--- src/rtl/led_ctrl_pkg.sv ---
// Shared types and register map for the memory-mapped LED controller.
package led_ctrl_pkg;

  // Per-channel output mode, two bits per channel in the MODE register.
  typedef enum logic [1:0] {
    ModeStatic = 2'b00,
    ModeBlink  = 2'b01,
    ModePwm    = 2'b10,
    ModeOff    = 2'b11
  } led_mode_e;

  // Word offsets inside the 16-byte register window (bus_addr[3:2]).
  localparam logic [1:0] REG_DATA  = 2'd0;
  localparam logic [1:0] REG_MODE  = 2'd1;
  localparam logic [1:0] REG_PRESC = 2'd2;
  localparam logic [1:0] REG_DUTY  = 2'd3;

endpackage

--- src/rtl/led_tick_gen.sv ---
// Programmable prescaler: emits a registered one-cycle tick every presc+1 cycles.
module led_tick_gen #(
  parameter int unsigned PRESC_W = 24
) (
  input  logic               clk,
  input  logic               sys_rst_n,
  input  logic [PRESC_W-1:0] presc,
  input  logic               clr,
  output logic               tick
);

  logic [PRESC_W-1:0] pcnt_q, pcnt_d;
  logic               tick_q, tick_d;

  // Count 0..presc; a clear restarts the period and suppresses the pending tick.
  always_comb begin
    pcnt_d = pcnt_q + PRESC_W'(1);
    tick_d = 1'b0;
    if (clr) begin
      pcnt_d = '0;
    end else if (pcnt_q == presc) begin
      pcnt_d = '0;
      tick_d = 1'b1;
    end
  end

  // Prescaler state, discarded immediately on reset.
  always_ff @(posedge clk or negedge sys_rst_n) begin
    if (!sys_rst_n) begin
      pcnt_q <= '0;
      tick_q <= 1'b0;
    end else begin
      pcnt_q <= pcnt_d;
      tick_q <= tick_d;
    end
  end

  assign tick = tick_q;

endmodule

--- src/rtl/mmio_led_ctrl.sv ---
// Memory-mapped LED controller: register file, address decode, blink/PWM timing
// and registered pin drive for N_LED channels.
module mmio_led_ctrl
  import led_ctrl_pkg::*;
#(
  parameter int unsigned N_LED      = 6,
  parameter logic [31:0] BASE_ADDR  = 32'h0000_0010,
  parameter int unsigned PRESC_W    = 24,
  parameter int unsigned PWM_W      = 8,
  parameter bit          ACTIVE_LOW = 1'b1
) (
  input  logic             clk,
  input  logic             sys_rst_n,
  input  logic [31:0]      bus_addr,
  input  logic [31:0]      bus_wdata,
  input  logic             bus_we,
  output logic [31:0]      bus_rdata,
  output logic [N_LED-1:0] led,
  output logic             tick
);

  logic [N_LED-1:0]   data_q, data_d;
  logic [2*N_LED-1:0] mode_q, mode_d;
  logic [PRESC_W-1:0] presc_q, presc_d;
  logic [PWM_W-1:0]   duty_q, duty_d;
  logic [PWM_W-1:0]   wcnt_q, wcnt_d;
  logic               phase_q, phase_d;
  logic [N_LED-1:0]   led_q, led_d;

  logic               hit;
  logic [1:0]         offset;
  logic               wr_en;
  logic               presc_wr;
  logic               pwm_on;
  logic [N_LED-1:0]   state;

  // Byte lanes and upper store bits beyond each register width are not used.
  logic unused_bits;
  assign unused_bits = ^{bus_addr[1:0], bus_wdata};

  assign hit      = (bus_addr[31:4] == BASE_ADDR[31:4]);
  assign offset   = bus_addr[3:2];
  assign wr_en    = bus_we && hit;
  assign presc_wr = wr_en && (offset == REG_PRESC);

  led_tick_gen #(
    .PRESC_W (PRESC_W)
  ) u_tick_gen (
    .clk       (clk),
    .sys_rst_n (sys_rst_n),
    .presc     (presc_q),
    .clr       (presc_wr),
    .tick      (tick)
  );

  // Register file next-state: a decoded store replaces the addressed register.
  always_comb begin
    data_d  = data_q;
    mode_d  = mode_q;
    presc_d = presc_q;
    duty_d  = duty_q;
    if (wr_en) begin
      unique case (offset)
        REG_DATA:  data_d  = bus_wdata[N_LED-1:0];
        REG_MODE:  mode_d  = bus_wdata[2*N_LED-1:0];
        REG_PRESC: presc_d = bus_wdata[PRESC_W-1:0];
        REG_DUTY:  duty_d  = bus_wdata[PWM_W-1:0];
        default:   ;
      endcase
    end
  end

  // Combinational readback; shows pre-store contents during a store cycle.
  always_comb begin
    bus_rdata = '0;
    if (hit) begin
      unique case (offset)
        REG_DATA:  bus_rdata[N_LED-1:0]   = data_q;
        REG_MODE:  bus_rdata[2*N_LED-1:0] = mode_q;
        REG_PRESC: bus_rdata[PRESC_W-1:0] = presc_q;
        REG_DUTY:  bus_rdata[PWM_W-1:0]   = duty_q;
        default:   bus_rdata = '0;
      endcase
    end
  end

  // Blink phase and PWM counter advance on tick; a PRESC store realigns the phase.
  always_comb begin
    phase_d = phase_q;
    wcnt_d  = wcnt_q;
    if (presc_wr) begin
      phase_d = 1'b0;
    end else if (tick) begin
      phase_d = ~phase_q;
    end
    if (tick) begin
      wcnt_d = wcnt_q + PWM_W'(1);
    end
  end

  // Per-channel mode mux and pin polarity.
  always_comb begin
    pwm_on = (wcnt_q < duty_q);
    state  = '0;
    for (int unsigned i = 0; i < N_LED; i++) begin
      unique case (led_mode_e'(mode_q[2*i +: 2]))
        ModeStatic: state[i] = data_q[i];
        ModeBlink:  state[i] = data_q[i] & phase_q;
        ModePwm:    state[i] = pwm_on;
        ModeOff:    state[i] = 1'b0;
        default:    state[i] = 1'b0;
      endcase
    end
    led_d = state ^ {N_LED{ACTIVE_LOW}};
  end

  // All state; reset leaves every pin dark.
  always_ff @(posedge clk or negedge sys_rst_n) begin
    if (!sys_rst_n) begin
      data_q  <= '0;
      mode_q  <= '0;
      presc_q <= '0;
      duty_q  <= '0;
      wcnt_q  <= '0;
      phase_q <= 1'b0;
      led_q   <= {N_LED{ACTIVE_LOW}};
    end else begin
      data_q  <= data_d;
      mode_q  <= mode_d;
      presc_q <= presc_d;
      duty_q  <= duty_d;
      wcnt_q  <= wcnt_d;
      phase_q <= phase_d;
      led_q   <= led_d;
    end
  end

  assign led = led_q;

endmodule

--- config.mk ---
export PLATFORM = ihp-sg13g2
export DESIGN_NAME = mmio_led_ctrl
export DESIGN_NICKNAME = d
export VERILOG_FILES = /design/src/rtl/led_ctrl_pkg.sv /design/src/rtl/led_tick_gen.sv /design/src/rtl/mmio_led_ctrl.sv
export SDC_FILE = /design/constraint.sdc
export NUM_CORES = 1
export LEC_CHECK = 0
export BUFFER_PORTS_ARGS = -buffer_cell sg13g2_buf_2
export CORE_AREA = 18 18 175 132
export DETAILED_ROUTE_END_ITERATION = 10
export DIE_AREA = 0 0 193 150
export PLACE_DENSITY = 0.75
export SYNTH_ARGS = -nofsm -noshare
export SYNTH_HDL_FRONTEND = slang
export SYNTH_SLANG_ARGS = --single-unit
--- constraint.sdc ---
create_clock -name clk -period 1.2 [get_ports clk]
set_input_delay 0.12 -clock clk [delete_from_list [all_inputs] [get_ports clk]]
set_output_delay 0.12 -clock clk [all_outputs]
set_load 0.02 [all_outputs]
==> run summary, run 1 <==
Peak Freq -> 769 MHz
clk sinks -> 90
Longest Clk Path Bufs -> 2
core area -> 17200 um2
# port buffers -> 87
worst min path class -> in2reg
H-tree depth -> 4
initial antenna violation count -> 0
WP data required -> 1.08 ns
most numerous cell in the Yosys netlist -> dfrbpq_1
WHS -> 0.0179 ns
Area contributors post-synth -> dfrbpq_1 52%, mux2_1 10%, xnor2_1 5.1%
Routed Antenna Nets -> 0
crit path max fanout -> 7
total vias in the final route -> 3601
Worst-Skew Late Latency -> 0.29 ns
max-fanout violation count -> 1
highest routed metal layer -> Metal5
clock period minus worst slack -> 1.30 ns
area grow syn2layout -> 32.7%
global route overflow -> 0
CTS Buf Count -> 17
WP data arrival -> 1.18 ns
failing checks -> fanout limit, setup timing
post-synth top area cell -> dfrbpq_1
flop-to-flop setup slack -> -0.05 ns
final slew viol count -> 0
Initial DRT Pass Iterations -> 4
RSZ-0062 raised after global routing -> true
drt total wl -> 17700 um
yosys warns -> 1
diodes inserted -> 0
Starting DRT DRC Count -> 140
Clk pin slew, worst setup/hold paths -> 0.03 ns
num ports -> 106
largest net degree at the start of global routing -> 17
CP peak stage delay -> 0.16 ns
Synth Register Bits -> 90
top post-synthesis cells by count -> 90 x dfrbpq_1, 49 x mux2_1, 30 x xnor2_1, 26 x xor2_1, 24 x nor2_1
critical-path cell list -> buf_2, nor4_2, and2_1, nand4_1, buf_4, nor3_2, buf_8, buf_16, and2_1, buf_8
post-route worst setup slack -> -0.100 ns
pwr/cell area -> 638 nW/um2
Setup violations, final -> 62
first-pass GRT wire length -> 26700 um
Chip Width -> 193 um
Mean Syn Cell Area -> 20.3 um2
Leak -> 468 nW
Worst IR Drop VDD -> 12400 uV
TritonCTS clock tree -> built
Mapped Cells -> 420
vias per inst -> 5.84
Row Count -> 29
share of layout cells above drive strength 1 -> 0.324
share of the synthesized area in the top cell type -> 0.518
Metal4 WL -> 199 um
setup tns final -> -2.65 ns
Slew headroom -> 0.901
Metal3 wire len -> 8660 um
Least-Margin Pin Slew -> 0.248 ns
clk_skew -> 0.00417 ns
nets@finish -> 680
max cap viols -> 0
final hold violations -> 0
wl on Metal2 -> 8890 um
Tot GR Track Use -> 0.0824
crit share post-route -> 1.08
Detail Placement HPWL -> 13600 um
chip height -> 150 um
DIE AREA -> 29000 um2
synthesized cell area -> 8510 um2
# DRC -> 0
Seq/Total Area, Yosys -> 0.518
crit end category -> output pin
Well Taps -> 0
root buf cell -> buf_8
Yosys cell types -> 34
Setup CP Type -> in2out
Startpoint Class -> input port
status -> finished, violations left
CP max stage cell -> nor4_2
number of global-route vias before repair -> 3956
Initial Utilization -> 0.496
average wire per standard cell -> 28.8 um
routability congestion estimate -> 0.523
Top FF cell, synth -> dfrbpq_1
[timing repair]
action / 4_1_cts / 5_1_grt
resized for setup: 49 / 30
pin swaps: 32 / 17
hold endpoints to repair: 1 / 1
hold buffers: 1 / 1
endpoints found under the setup margin: 42 / 98
setup buffers: 13 / 3
[cells by family (layout without fill, tap and decap cells)]
family,after synthesis,after routing,synth area share
flops,90,90,0.518
xor+xnor,56,56,0.0955
mux,55,55,0.131
simple gates,151,151,0.174
buf+inv,44,234,0.0528
other cells,1,8,0.000852
compound gates,23,23,0.0279
[layer usage]
| layer | GRT usage | vias to the layer above |
|---|---|---|
| Metal5 | 0 | - |
| Metal4 | 0 | 4 |
| Metal3 | 0.143 | 44 |
| Metal2 | 0.192 | 1663 |
| Metal1 | - | 1890 |
[metrics by stage]
step	utilization	std cells	power, mW	cell area, um2	setup WS (ns)
after floorplan	-	427	4.14	8580	-0.0557
after CTS	0.647	615	7.22	11100	-0.0667
after global routing	0.659	617	7.36	11300	-0.175
after global placement	0.572	578	4.27	9810	-0.170
after detailed placement	0.572	578	4.28	9810	-0.205
final	0.659	617	7.21	11300	-0.100
[final cells by class]
cell class	instances	area [um2]
fill	763	5860
sequential	90	4430
multi-input combinational	285	3790
timing repair buffer	196	2160
clock buffer	17	749
inverter	15	83.5
tie	8	58.1
clock inverter	6	32.7
[power by group]
group,internal (mW),switching [mW],total (mW)
combinational,0.123,0.115,0.239
clock,2.01,0.920,2.93
sequential,4.03,0.00346,4.04
total,6.17,1.04,7.21
[state kept, by name, summed over array words and instances (netlist names), 6 cells and up]
signal             flops
mode_q                12
u_tick_gen.pcnt_q     24
duty_q                 8
data_q                 6
led                    6
presc_q               24
wcnt_q                 8
[cells in the final DEF, fill, tap and decap left out, types with 5 or more instances in the layout]
cell type | synthesis | routed
buf_2 | 4 | 91
dfrbpq_1 | 90 | 80
buf_1 | 13 | 72
mux2_1 | 49 | 49
xnor2_1 | 30 | 30
nor2_2 | 11 | 29
buf_8 | 7 | 27
xor2_1 | 26 | 26
nand2b_1 | 20 | 20
inv_1 | 15 | 20
buf_16 | 0 | 19
nand2_1 | 15 | 15
nand3_1 | 13 | 13
and2_1 | 16 | 13
o21ai_1 | 11 | 11
dfrbpq_2 | 0 | 10
nand4_1 | 9 | 9
a22oi_1 | 8 | 8
nor4_2 | 5 | 8
tielo | 1 | 8
nor2b_2 | 0 | 6
nor2_1 | 24 | 6
nand3b_1 | 6 | 6
mux4_1 | 6 | 6
nor2b_1 | 11 | 5
[worst max-delay path, delay by kind of cell]
family | cells | cell delay, ns
AND/OR/NAND/NOR | 5 | 0.59
buffers and inverters | 5 | 0.46
[path summary, 6_finish.rpt]
| path | start | endpoint | cells past startpoint |
|---|---|---|---|
| setup / recovery | bus_addr[14] | bus_rdata[17] | 10 |
| hold / removal | bus_wdata[13] | presc_q[13] | 2 |
| setup reg to reg | u_tick_gen.pcnt_q[8] | u_tick_gen.pcnt_q[18] | 7 |
| hold reg to reg | wcnt_q[6] | wcnt_q[6] | 1 |
| max in group asynchronous | sys_rst_n | duty_q[4] | 3 |
| min in group asynchronous | sys_rst_n | presc_q[16] | 1 |
Power figures use the tool's default switching activity.
==> run 2: changes to the inputs <==
--- a/config.mk
+++ b/config.mk
@@ -6,10 +6,10 @@
 export NUM_CORES = 1
 export LEC_CHECK = 0
 export BUFFER_PORTS_ARGS = -buffer_cell sg13g2_buf_2
-export CORE_AREA = 18 18 175 132
+export CORE_AREA = 18 18 224 166
 export DETAILED_ROUTE_END_ITERATION = 10
-export DIE_AREA = 0 0 193 150
-export PLACE_DENSITY = 0.75
+export DIE_AREA = 0 0 242 184
+export PLACE_DENSITY = 0.47
 export SYNTH_ARGS = -nofsm -noshare
 export SYNTH_HDL_FRONTEND = slang
 export SYNTH_SLANG_ARGS = --single-unit
==> run 2 against run 1 <==
Effect of this change:
- the flow still finishes with violations (fanout limit, setup timing)
- global-route usage is 2.5 points lower
- cell count up 3.2%
- critical path depth unchanged
- worst hold slack improved by 0.0070 ns
- clock power increased by 2%
- non-clock buffer count is 20 higher
==> run summary, run 2 (synthesized netlist as in run 1, its figures left out) <==
status -> finished, violations left (unchanged)
failing checks -> fanout limit, setup timing (unchanged)
biggest regs -> presc_q x24, u_tick_gen.pcnt_q x24, mode_q x12 (unchanged)
crit path max fanout -> 8 (was 7)
drt total wl -> 18900 um (was 17700 um)
Metal4 usage -> 0 (unchanged)
first-pass GRT wire length -> 28200 um (was 26700 um)
Clk pin slew, worst setup/hold paths -> 0.03 ns (about the same)
Starting DRT DRC Count -> 91 (was 140)
pre-CTS setup slack -> -0.312 ns (was -0.205 ns)
TritonCTS clock tree -> built (unchanged)
global route overflow -> 0 (unchanged)
Metal3 GRT Util -> 0.109 (was 0.143)
num ports -> 106 (unchanged)
core area -> 29500 um2 (was 17200 um2)
crit end category -> output pin (unchanged)
hold_sp -> bus_wdata[11] (was bus_wdata[13])
commonest non-fill, non-tap cell in the layout -> buf_2 (unchanged)
Least-Margin Pin Slew -> 0.247 ns (was 0.248 ns)
Peak Freq -> 782 MHz (was 769 MHz)
routability congestion estimate -> 0.487 (was 0.523)
final hold violations -> 0 (unchanged)
CTS Buf Count -> 17 (unchanged)
initial antenna violation count -> 0 (unchanged)
Setup violations, final -> 36 (was 62)
Initial DRT Pass Iterations -> 4 (unchanged)
Leak -> 1210 nW (was 468 nW)
final slew viol count -> 0 (unchanged)
Setup CP Type -> in2out (unchanged)
WP data arrival -> 1.16 ns (was 1.18 ns)
post-route worst setup slack -> -0.0787 ns (was -0.100 ns)
final instance area -> 11400 um2 (was 11300 um2)
Worst-Skew Late Latency -> 0.30 ns (was 0.29 ns)
clk_skew -> 0.00560 ns (was 0.00417 ns)
nets@finish -> 700 (was 680)
clock period minus worst slack -> 1.28 ns (was 1.30 ns)
Well Taps -> 0 (unchanged)
# port buffers -> 87 (unchanged)
Initial Utilization -> 0.289 (was 0.496)
clk sinks -> 90 (unchanged)
Chip Width -> 242 um (was 193 um)
Slew headroom -> 0.902 (was 0.901)
Tot GR Track Use -> 0.0572 (was 0.0824)
Metal2 global-route usage -> 0.121 (was 0.192)
wl on Metal2 -> 8730 um (was 8890 um)
max-fanout violation count -> 1 (unchanged)
Metal4 WL -> 96 um (was 199 um)
# DRC -> 0 (unchanged)
Metal3 wire len -> 10100 um (was 8660 um)
H-tree depth -> 4 (unchanged)
crit share post-route -> 1.07 (was 1.08)
Detail Placement HPWL -> 15000 um (was 13600 um)
DIE AREA -> 44500 um2 (was 29000 um2)
Longest Clk Path Bufs -> 2 (unchanged)
Routed Antenna Nets -> 0 (unchanged)
area grow syn2layout -> 34.3% (was 32.7%)
most frequent cells in the layout -> 96 x buf_2, 82 x dfrbpq_1, 79 x buf_1 (was 91 x buf_2, 80 x dfrbpq_1, 72 x buf_1)
layer with the highest usage -> Metal2 (unchanged)
DP Area -> 9980 um2 (was 9810 um2)
worst min path class -> in2reg (unchanged)
chip height -> 184 um (was 150 um)
share of layout cells above drive strength 1 -> 0.311 (was 0.324)
Crit. Startpoint -> bus_addr[20] (was bus_addr[14])
max cap viols -> 0 (unchanged)
Row Count -> 38 (was 29)
Startpoint Class -> input port (unchanged)
average wire per standard cell -> 29.7 um (was 28.8 um)
number of global-route vias before repair -> 4029 (was 3956)
WP data required -> 1.08 ns (about the same)
depth of the most critical reg-to-reg path -> 7 (unchanged)
root buf cell -> buf_8 (unchanged)
total vias in the final route -> 3583 (was 3601)
final std cells w/o fill -> 637 (was 617)
largest net degree at the start of global routing -> 17 (unchanged)
# placed instances -> 592 (was 578)
RSZ-0062 raised after global routing -> true (unchanged)
Worst IR Drop VDD -> 13800 uV (was 12400 uV)
hold path depth -> 2 (unchanged)
vias per inst -> 5.62 (was 5.84)
pwr/cell area -> 636 nW/um2 (was 638 nW/um2)
diodes inserted -> 0 (unchanged)
r2r startpoint -> u_tick_gen.pcnt_q[2] (was u_tick_gen.pcnt_q[8])
-- run 2: cell count changes in the layout (fill, tap and decap cells not counted), moves of 2 or more --
cell / previous run / this run
nor2_1: 6 / 11
nor2b_1: 5 / 3
dlygate4sd3_1: 2 / 13
dfrbpq_2: 10 / 8
buf_8: 27 / 22
buf_1: 72 / 79
dfrbpq_1: 80 / 82
nor2_2: 29 / 24
buf_4: 2 / 5
buf_2: 91 / 96
nor2b_2: 6 / 8
-- run 2: what timing repair did --
item,in CTS,in global routing
endpoints found under the hold margin,10,3
setup buffers,5,9
pin swaps,39,24
resized for setup,40,21
hold buffers,10,3
endpoints found under the setup margin,50,52
-- run 2: area by class of cell --
| type | count | area [um2] |
|---|---|---|
| sequential | 90 | 4420 |
| timing repair buffer | 216 | 2320 |
| fill | 1840 | 18100 |
| clock inverter | 6 | 32.7 |
| inverter | 15 | 83.5 |
| multi-input combinational | 285 | 3780 |
| clock buffer | 17 | 749 |
| tie | 8 | 58.1 |
-- run 2: worst paths after layout --
path	slack, ns	end
setup / recovery	-0.08	bus_rdata[19]
hold / removal	0.02	presc_q[11]
setup reg to reg	-0.03	u_tick_gen.pcnt_q[20]
hold reg to reg	0.31	led[1]
max in group asynchronous	0.72	led[5]
min in group asynchronous	0.10	u_tick_gen.pcnt_q[17]
-- run 2: where the power goes --
group | internal, mW | switching [mW]
Combinational | 0.142 | 0.118
Sequential | 4.03 | 0.00345
Clock | 2.01 | 0.967
Total | 6.19 | 1.09
-- run 2: per-layer routing --
layer / part of all wire / vias to the layer above
Metal5: 0 / -
Metal4: 0.0051 / 0
Metal3: 0.53 / 19
Metal2: 0.46 / 1625
Metal1: - / 1939
-- run 2: critical path: stages --
cell	delay, ns
buf_8	0.06
nor4_2	0.13
and3_1	0.14
nand4_1	0.09
buf_4	0.12
nor3_2	0.10
buf_2	0.12
buf_8	0.09
and2_1	0.10
buf_8	0.08
-- run 2: stage by stage --
stage,hold WS [ns],total power [mW],TNS [ns],utilization
floorplan,0.216,4.14,-0.203,-
global placement,0.305,4.28,-23.61,0.338
detailed placement,0.308,4.28,-24.50,0.338
CTS,0.00116,7.30,-1.62,0.380
global route,0.00116,7.45,-4.53,0.388
finish,0.0249,7.27,-1.42,0.388
